## config.mk

```make
export PLATFORM = ihp-sg13g2
export DESIGN_NAME = instr_sequencer
export DESIGN_NICKNAME = d
export VERILOG_FILES = /design/src/rtl/seq_pkg.sv /design/src/rtl/branch_cond.sv /design/src/rtl/instr_sequencer.sv
export SDC_FILE = /design/constraint.sdc
export NUM_CORES = 1
export LEC_CHECK = 0
export ABC_CLOCK_PERIOD_IN_PS = 1200
export BUFFER_PORTS_ARGS = -buffer_cell sg13g2_buf_2
export CAP_MARGIN = 20
export CORE_ASPECT_RATIO = 1.75
export CORE_MARGIN = 22
export CORE_UTILIZATION = 25
export DETAILED_ROUTE_END_ITERATION = 8
export PLACE_DENSITY = 0.43
export SLEW_MARGIN = 5
export SYNTH_ARGS = -nofsm -noshare
export SYNTH_HDL_FRONTEND = slang
export SYNTH_SLANG_ARGS = --single-unit
export TNS_END_PERCENT = 30
```

## constraint.sdc

```tcl
create_clock -name Clk -period 1.2 [get_ports Clk]
set_clock_uncertainty 0.1 [all_clocks]
set_input_delay 0.06 -clock Clk [delete_from_list [all_inputs] [get_ports Clk]]
set_output_delay 0.06 -clock Clk [all_outputs]
set_load 0.05 [all_outputs]
```

## src/rtl/seq_pkg.sv

```systemverilog
// Shared types and constants for the instruction sequencer: FSM states, branch flag codes,
// default halt opcode and memory latency.
package seq_pkg;

    typedef enum logic [2:0] {
        StIdle,
        StFetch,
        StExec,
        StMemWait,
        StDone
    } seq_state_t;

    localparam logic [2:0] FL_NE = 3'b000;
    localparam logic [2:0] FL_EQ = 3'b001;
    localparam logic [2:0] FL_LT = 3'b010;
    localparam logic [2:0] FL_LE = 3'b011;
    localparam logic [2:0] FL_JP = 3'b100;

    localparam logic [8:0]  HALT_OP_DEF = 9'h1FF;
    localparam int unsigned MEM_LAT_DEF = 1;

    function automatic logic is_busy(input seq_state_t s);
        return (s == StFetch) || (s == StExec) || (s == StMemWait);
    endfunction

endpackage

```

## src/rtl/branch_cond.sv

```systemverilog
// Branch-taken evaluation from the stored flag code and Zero/Neg status bits.
module branch_cond
    import seq_pkg::*;
(
    input  logic [2:0] flag_i,
    input  logic       zero_i,
    input  logic       neg_i,
    output logic       taken_o
);

    always_comb begin
        taken_o = 1'b0;
        case (flag_i)
            FL_NE:   taken_o = ~zero_i;
            FL_EQ:   taken_o = zero_i;
            FL_LT:   taken_o = neg_i;
            FL_LE:   taken_o = neg_i | zero_i;
            FL_JP:   taken_o = 1'b1;
            default: taken_o = 1'b0;
        endcase
    end

endmodule

```

## src/rtl/instr_sequencer.sv

```systemverilog
// Multi-cycle fetch/execute sequencer: PC, branch flag, Z/N status and one-shot write enables.
// Optional cycle counter port CycleCount is built when SEQ_CYCLE_COUNT_EN is defined.
module instr_sequencer
    import seq_pkg::*;
#(
    parameter int unsigned PC_W    = 12,
    parameter int unsigned MEM_LAT = MEM_LAT_DEF,
    parameter logic [8:0]  HALT_OP = HALT_OP_DEF
) (
    input  logic            Clk,
    input  logic            Reset,
    input  logic            Start,
    input  logic [PC_W-1:0] StartAddr,
    input  logic [8:0]      Instr,
    input  logic            Branch,
    input  logic            FlagWrite,
    input  logic [2:0]      Flag,
    input  logic            MemtoReg,
    input  logic            RegWrite,
    input  logic            MemWrite,
    input  logic [PC_W-1:0] Target,
    input  logic            AluZero,
    input  logic            AluNeg,
    output logic [PC_W-1:0] PC,
    output logic            RegWriteEn,
    output logic            MemWriteEn,
    output logic            Busy,
`ifdef SEQ_CYCLE_COUNT_EN
    output logic [15:0]     CycleCount,
`endif
    output logic            Done
);

    localparam int unsigned CntW = (MEM_LAT > 1) ? $clog2(MEM_LAT) : 1;
    localparam logic [CntW-1:0] CntLast = CntW'((MEM_LAT == 0) ? 32'd0 : MEM_LAT - 1);

    seq_state_t      state_q, state_d;
    logic [PC_W-1:0] pc_q, pc_d, pc_inc;
    logic [2:0]      flag_q, flag_d;
    logic            z_q, z_d, n_q, n_d;
    logic [CntW-1:0] cnt_q, cnt_d;
    logic            taken;
    logic            start_acc;

    branch_cond u_branch_cond (
        .flag_i  (flag_q),
        .zero_i  (z_q),
        .neg_i   (n_q),
        .taken_o (taken)
    );

    assign pc_inc    = pc_q + PC_W'(1);
    assign start_acc = Start && ((state_q == StIdle) || (state_q == StDone));

    always_comb begin
        state_d    = state_q;
        pc_d       = pc_q;
        flag_d     = flag_q;
        z_d        = z_q;
        n_d        = n_q;
        cnt_d      = cnt_q;
        RegWriteEn = 1'b0;
        MemWriteEn = 1'b0;
        case (state_q)
            StIdle, StDone: begin
                if (start_acc) begin
                    pc_d    = StartAddr;
                    flag_d  = 3'b000;
                    z_d     = 1'b0;
                    n_d     = 1'b0;
                    cnt_d   = '0;
                    state_d = StFetch;
                end
            end
            StFetch: state_d = StExec;
            StExec: begin
                if (Instr == HALT_OP) begin
                    state_d = StDone;
                end else begin
                    RegWriteEn = RegWrite & ~MemtoReg;
                    MemWriteEn = MemWrite;
                    state_d    = StFetch;
                    pc_d       = pc_inc;
                    if (RegWrite && !MemtoReg) begin
                        z_d = AluZero;
                        n_d = AluNeg;
                    end
                    if (Branch && FlagWrite) begin
                        flag_d = Flag;
                    end else if (Branch && taken) begin
                        pc_d = Target;
                    end
                    if (MemtoReg) begin
                        if (MEM_LAT == 0) begin
                            RegWriteEn = 1'b1;
                        end else begin
                            // PC stays on the lb until its delayed write-back retires
                            pc_d    = pc_q;
                            cnt_d   = '0;
                            state_d = StMemWait;
                        end
                    end
                end
            end
            StMemWait: begin
                if (cnt_q == CntLast) begin
                    RegWriteEn = 1'b1;
                    pc_d       = pc_inc;
                    state_d    = StFetch;
                end else begin
                    cnt_d = cnt_q + CntW'(1);
                end
            end
            default: state_d = StIdle;
        endcase
    end

    always_ff @(posedge Clk or posedge Reset) begin
        if (Reset) begin
            state_q <= StIdle;
            pc_q    <= '0;
            flag_q  <= 3'b000;
            z_q     <= 1'b0;
            n_q     <= 1'b0;
            cnt_q   <= '0;
        end else begin
            state_q <= state_d;
            pc_q    <= pc_d;
            flag_q  <= flag_d;
            z_q     <= z_d;
            n_q     <= n_d;
            cnt_q   <= cnt_d;
        end
    end

    assign PC   = pc_q;
    assign Busy = is_busy(state_q);
    assign Done = (state_q == StDone);

`ifdef SEQ_CYCLE_COUNT_EN
    logic [15:0] cyc_q, cyc_d;

    always_comb begin
        cyc_d = cyc_q;
        if (start_acc) begin
            cyc_d = '0;
        end else if (Busy && (cyc_q != 16'hFFFF)) begin
            cyc_d = cyc_q + 16'd1;
        end
    end

    always_ff @(posedge Clk or posedge Reset) begin
        if (Reset) begin
            cyc_q <= '0;
        end else begin
            cyc_q <= cyc_d;
        end
    end

    assign CycleCount = cyc_q;
`endif

endmodule

```

Word level (Yosys, flattened, before mapping). Index checks and enable logic that the tools add are counted.

Bits of input ports: 46. Memory bits (read-only): 0. Memories: 0. Bits in latches: 0. Output and inout bits: 16. Bits in writable memories: 0. Register bits after elaboration: 21. Logic and storage cells: 79.

Bitwise logic cells: 4. Multiply operators: 0. Add/sub/neg operators: 2. Magnitude comparators: 0. Mux-type cells: 33. Reductions and logical operators: 18. Div/mod/pow operators: 0. Equal/unequal tests: 16. Shift operators: 0.

Operator list (number): $mux W12 (6); $pmux W12 S3 (1); $mux W3 (6); $ne A2 B2 Y1 const B (7); $add A12 B1 Y12 const B (1); $eq A3 B2 Y1 const B (4); $mux W1 (12); $pmux W3 S4 (1); $reduce_and A4 Y1 (3); $eq A9 B9 Y1 const B (1); $eq A3 B1 Y1 const B (2); $eq A3 B3 Y1 const B (2); $logic_not A3 Y1 (2); $pmux W1 S2 (3); $pmux W3 S2 (1); $pmux W1 S5 (1); $reduce_and A5 Y1 (1); $logic_and A1 B1 Y1 (4); $logic_or A1 B1 Y1 (3); $pmux W1 S3 (1); $reduce_bool A3 Y1 (1); $mux W2 (1); $not A1 Y1 (2); $reduce_and A2 Y1 (1); other kinds (6) (6).

Depth between registers and ports, before layout.
Depth in word-level cells: 8. Depth in mapped cells: 8. Gate-level depth less buffers: 6.

Hierarchy. A second synthesis with hierarchy kept.

Cells, all modules: 187. Area total of the unflattened synthesis: 2708.6 um2.

Modules (own cells, without submodules): instr_sequencer (times used 1, area each 2665.1 um2, sequential area each 979.8 um2, cells an instance 182); branch_cond (times used 1, area each 43.5 um2, sequential area each 0.0 um2, cells an instance 5).

Worst setup path after synthesis. Ideal clock, no wire load.

Path kind: register to register. Start point: reg pc_q[0] (netlist: PC[0]). End point: reg pc_q[11] (netlist: PC[11]). Setup slack: -0.313 ns. Setup time: 0.118 ns. Buffers on the path: 0. Cell stages (with the launch flop): 7. Arrival time: 1.295 ns. Clock period less this slack: 1.513 ns. Required time: 0.982 ns. Cells stage by stage: dfrbpq_1 > and4_2 > and4_2 > nand3_1 > or4_1 > a21oi_2 > a21o_1.

Longest elaborated chain between the ends: 6. Elaborated cells between the ends (all ways): 7. Those cells by class: add/sub: 1; mux: 6.

RTL lines: start: declaration (RTL line instr_sequencer.sv:38) `logic [PC_W-1:0] pc_q, pc_d, pc_inc;`; start signal: assignment (RTL line instr_sequencer.sv:128) `pc_q <= pc_d;`; $add A12 B1 Y12 (*) (RTL line instr_sequencer.sv:52) `assign pc_inc = pc_q + PC_W'(1);`; $mux W12 (RTL line instr_sequencer.sv:90) `end else if (Branch && taken) begin`; $mux W12 (RTL line instr_sequencer.sv:88) `if (Branch && FlagWrite) begin`; $mux W12 (RTL line instr_sequencer.sv:93) `if (MemtoReg) begin`; $mux W12 (RTL line instr_sequencer.sv:77) `if (Instr == HALT_OP) begin`; $pmux W12 S3 (*) (RTL line instr_sequencer.sv:64) `case (state_q)`.

Mark *: on every way between the ends. The rest lies on a longest branch, timed or not. The select of a mux whose other input is x is not followed. A chain may end at the register's enable or synchronous reset.

Worst setup path after layout.
Start point: reg flag_q[1]. End point: reg pc_q[4] (netlist: PC[4]).

Longest elaborated chain between the ends: 8. Elaborated cells between the ends (all ways): 12. Those cells by class: eq/ne: 4; mux: 6; reduce/logical: 2.

RTL lines: start: declaration (RTL line instr_sequencer.sv:39) `logic [2:0] flag_q, flag_d;`; start signal: assignment (RTL line instr_sequencer.sv:129) `flag_q <= flag_d;`; $eq A3 B3 Y1, or another cell as far along (RTL line branch_cond.sv:13) `case (flag_i)`; $pmux W1 S5 (*) (RTL line branch_cond.sv:13); $logic_and A1 B1 Y1 (*) (RTL line instr_sequencer.sv:90); $mux W12 (*) (RTL line instr_sequencer.sv:90); $mux W12 (*) (RTL line instr_sequencer.sv:88); $mux W12 (*) (RTL line instr_sequencer.sv:93); $mux W12 (*) (RTL line instr_sequencer.sv:77); $pmux W12 S3 (*) (RTL line instr_sequencer.sv:64).

Marks and branches as above.

==> impl_summary.txt <==
----------------------------------------------------
[Outcome]
  Outcome ... finished with violations
  Violated checks ... negative setup slack

[Timing]
  Timing-limited maximum frequency ... about 790 MHz
  Final period util ... 105.2%
  Transition at the pin with the smallest max-transition slack ... 282.1 ps
  PnR worst setup slack ... -61.97 ps
  Number of max-slew violations in the final report ... 0
  Max-fanout violation count ... 0
  Final Hold Vio Count ... 0
  Min cycle time layout ... 1262 ps
  Final Setup Violations ... 7
  Headroom to the max-slew limit ... 88.75%
  RSZ-0062 raised after global routing ... yes

[Global routing]
  Metal4 Use GR ... 0%
  Vias in the first global route ... 1725
  Remaining Overflow, GRT ... 0
  Overall track demand over capacity in global routing ... 5.202%
  First-pass GRT wire length ... 11840 um
  Metal3 Use GR ... 7.581%
  Initial antenna violation count ... 0
  Peak-usage layer in the global routing report ... Metal2
  Metal2 track demand over resource ... 14.00%
  Largest net degree at the start of global routing ... 9

[Cells and area]
  Commonest non-fill, non-tap cell in the layout ... buf_2
  Proportion of layout cells with a drive suffix above 1 ... between 30% and 40%
  Finished Cell Area ... 3915 sq um
  Number of nets in the final layout ... 356
  Post-Layout Cell Count ... between 300 and 400
  Synthesis-to-finish area growth ... 57.98%
  Number of fill cells ... 659
  Antenna diode count ... 0
  Leading cell types in the layout, fill and taps excluded ... buf_2, buf_1, o21ai_1

[Drt]
  Sum of routed wire segments on Metal2 ... about 4600 um
  DRC violation count after routing ... 0
  Amount of wire on Metal4 after detailed routing ... approximately 61 um
  Number of vias in the routed layout ... 1611
  Number of search-and-repair iterations in the first detailed-routing pass ... 4
  Post-DRT Antenna Nets ... 0
  Vias per cell ... between 5 and 6
  Routed length per placed instance ... 25.17 um
  Metal3 routed WL ... approximately 3100 um
  Iter 0 DRT Violations ... 58
  Total length of routed wires ... 7829 um

[Yosys]
  Unique cell type count in the Yosys netlist ... 29
  Post-synth net total ... approximately 220
  Post-synthesis simple-gate area fraction ... about 28%
  Compound-gate portion of the synthesized area ... 20.86%
  Warnings from Yosys ... 1
  Mux share of post-synthesis cell area ... 2.929%
  Syn Std Cell Area ... 2478 sq um
  Number of synthesized register bits ... 20
  Seq/Total Area, Yosys ... 39.54%
  Combinational family with the most area after synthesis ... simple AND/OR/NAND/NOR gates
  Post-synthesis xor/xnor area fraction ... 1.757%
  Synth Instances ... 175
  Average cell area after synthesis ... 14.16 sq um

[Hold path]
  Worst hold path type ... input port to flop

[CTS]
  Worst-case clock buffer depth ... 2
  Maximum level of the CTS H-tree ... 2
  Clock latency on the worst-skew pair ... 190 ps
  CTS tree ... done
  Total clock buffers created by CTS ... 5
  Clock sink count ... 20
  Root buffer selected by CTS ... buf_4
  Clk slew on worst S/H paths ... 40 ps

[Critical path]
  Data arrival time of the worst path ... 1240 ps
  Required time at the worst-slack endpoint ... approximately 1200 ps
  Delay of the slowest cell on the worst path ... between 200 and 250 ps
  Critical path type ... flop to flop
  Standard cell with the maximum stage delay on the critical path ... or4_1
  Critical path, cell by cell ... or2_1 > or4_1 > buf_1 > nand2_2 > buf_2 > a21oi_2 > a221oi_1 > a21o_1
  Worst setup SP type ... flop
  Critical-path maximum fanout ... 4
  Sort of element at the end of the critical path ... flop

[Floorplan]
  Starting utilization of the core area ... 25.75%
  Standard-cell row count ... 34
  Full die area ... 20960 sq um
  Overall die height ... 175.7 um
  Tap cells ... 0
  Core Footprint ... about 9600 sq um
  Width of the die ... 119.3 um
  Number of top-level pins ... 62

[Power and ir drop]
  Power density relative to cell area ... 1057 nW/um^2
  Leakage dissipation ... 373.0 nW
  Maximum vdd ir drop ... 7.673 mV

[Place]
  Final RePlAce weighted congestion ... 0.5313
  Final HPWL DP ... ~6400 um
  Post-DP Area ... 3415 sq um
  Placed cells ... about 280
  Count of port buffers added during placement ... 61

[Flow run]
  Number of max-cap violations ... 0

----------------------------------------------------
## area by class of cell
| type | count | area, sq um | area share (%) |
|---|---|---|---|
| clock buffer | 8 | 94.35 | 2.410 |
| sequential | 20 | 997.9 | 25.49 |
| timing repair buffer | 137 | 1361 | 34.75 |
| multi-input combinational | 133 | 1392 | 35.54 |
| inverter | 13 | 70.76 | 1.807 |
## layer usage
layer / up-vias / part of all wire [%]
Metal1: 910 / -
Metal2: 681 / 59
Metal4: 2 / 0.78
Metal3: 18 / 40
Metal5: - / 0.13
## Yosys cell counts
| cell | n | area, sq um |
|---|---|---|
| nor2_2 | 1 | 10.89 |
| or2_1 | 1 | 9.072 |
| inv_1 | 13 | 70.76 |
| a22oi_1 | 6 | 65.09 |
| buf_8 | 2 | 47.17 |
| nand2b_1 | 4 | 36.29 |
| nor3_1 | 3 | 27.22 |
| xor2_1 | 1 | 14.52 |
| or4_1 | 3 | 43.55 |
| nand3_1 | 10 | 90.72 |
| nor4_1 | 2 | 21.77 |
| nor2b_1 | 8 | 72.58 |
| mux2_1 | 4 | 72.58 |
| buf_1 | 3 | 21.77 |
| a221oi_1 | 5 | 72.58 |
| dfrbpq_1 | 20 | 979.8 |
| o21ai_1 | 25 | 226.8 |
| a21oi_2 | 1 | 14.52 |
| and4_1 | 1 | 14.52 |
| nor2_1 | 10 | 72.58 |
| nand2_1 | 17 | 123.4 |
| a21o_1 | 3 | 38.10 |
| buf_2 | 4 | 36.29 |
| and3_1 | 3 | 38.10 |
| nand4_1 | 3 | 32.66 |
| and4_2 | 2 | 32.66 |
| and2_1 | 7 | 63.50 |
| a21oi_1 | 11 | 99.79 |
| xnor2_1 | 2 | 29.03 |
## through the flow
step	power, mW	hold slack, ps	util [%]	TNS (ps)	setup WS, ps
CTS	4.038	1.134	39.50	-120.9	-36.33
floorplan	2.804	55.57	-	-363.2	-191.2
global route	4.426	13.12	40.69	-1002	-104.8
global placement	3.578	124.2	35.48	-377.7	-99.29
finish	4.138	7.873	40.69	-212.3	-61.97
detailed placement	3.576	129.5	35.48	-335.6	-76.92
## critical path: cells and delay by family, from the launching register on
kind,cells,cell delay (ps)
AO/OA/AOI/OAI,3,290
flip-flops,1,190
AND/OR/NAND/NOR,3,380
buffers and inverters,2,180
## sequential cells by signal (all words and copies together) (netlist names)
register and flops:
PC 12, flag_q 3, state_q 3, n_q 1
z_q 1
## timing repair
action | in CTS | in global routing
hold endpoints to repair | 11 | 0
endpoints found under the setup margin | 15 | 16
hold buffers | 12 | 0
pin swaps | 8 | 22
setup buffers | 6 | 4
gates resized for setup | 12 | 23
## report_power, final
part | total (mW) | switching [mW] | internal, mW
sequential | 1.49 | 0.140 | 1.35
clock | 0.346 | 0.164 | 0.181
combinational | 2.30 | 1.32 | 0.982
## path summary, 6_finish.rpt
check / slack (ps) / depth (start not counted) / endpoint / start
worst max register to register: -60 / 8 / PC[4] / flag_q[1]
min in group asynchronous: 120 / 2 / PC[10] / Reset
worst min register to register: 220 / 2 / flag_q[2] / flag_q[2]
worst max-delay path: -60 / 8 / PC[4] / flag_q[1]
worst min-delay path: 8 / 3 / PC[8] / StartAddr[8]
max in group asynchronous: 660 / 3 / PC[2] / Reset
## logic make-up after synthesis
kind of cell              Yosys count
muxes                               4
AOI/OAI and AO/OA                  51
and+or+nand+nor                    75
xor gates and xnor gates            3
buffers and inverters              22
DFF                                20
Power figures use the tool's default switching activity.
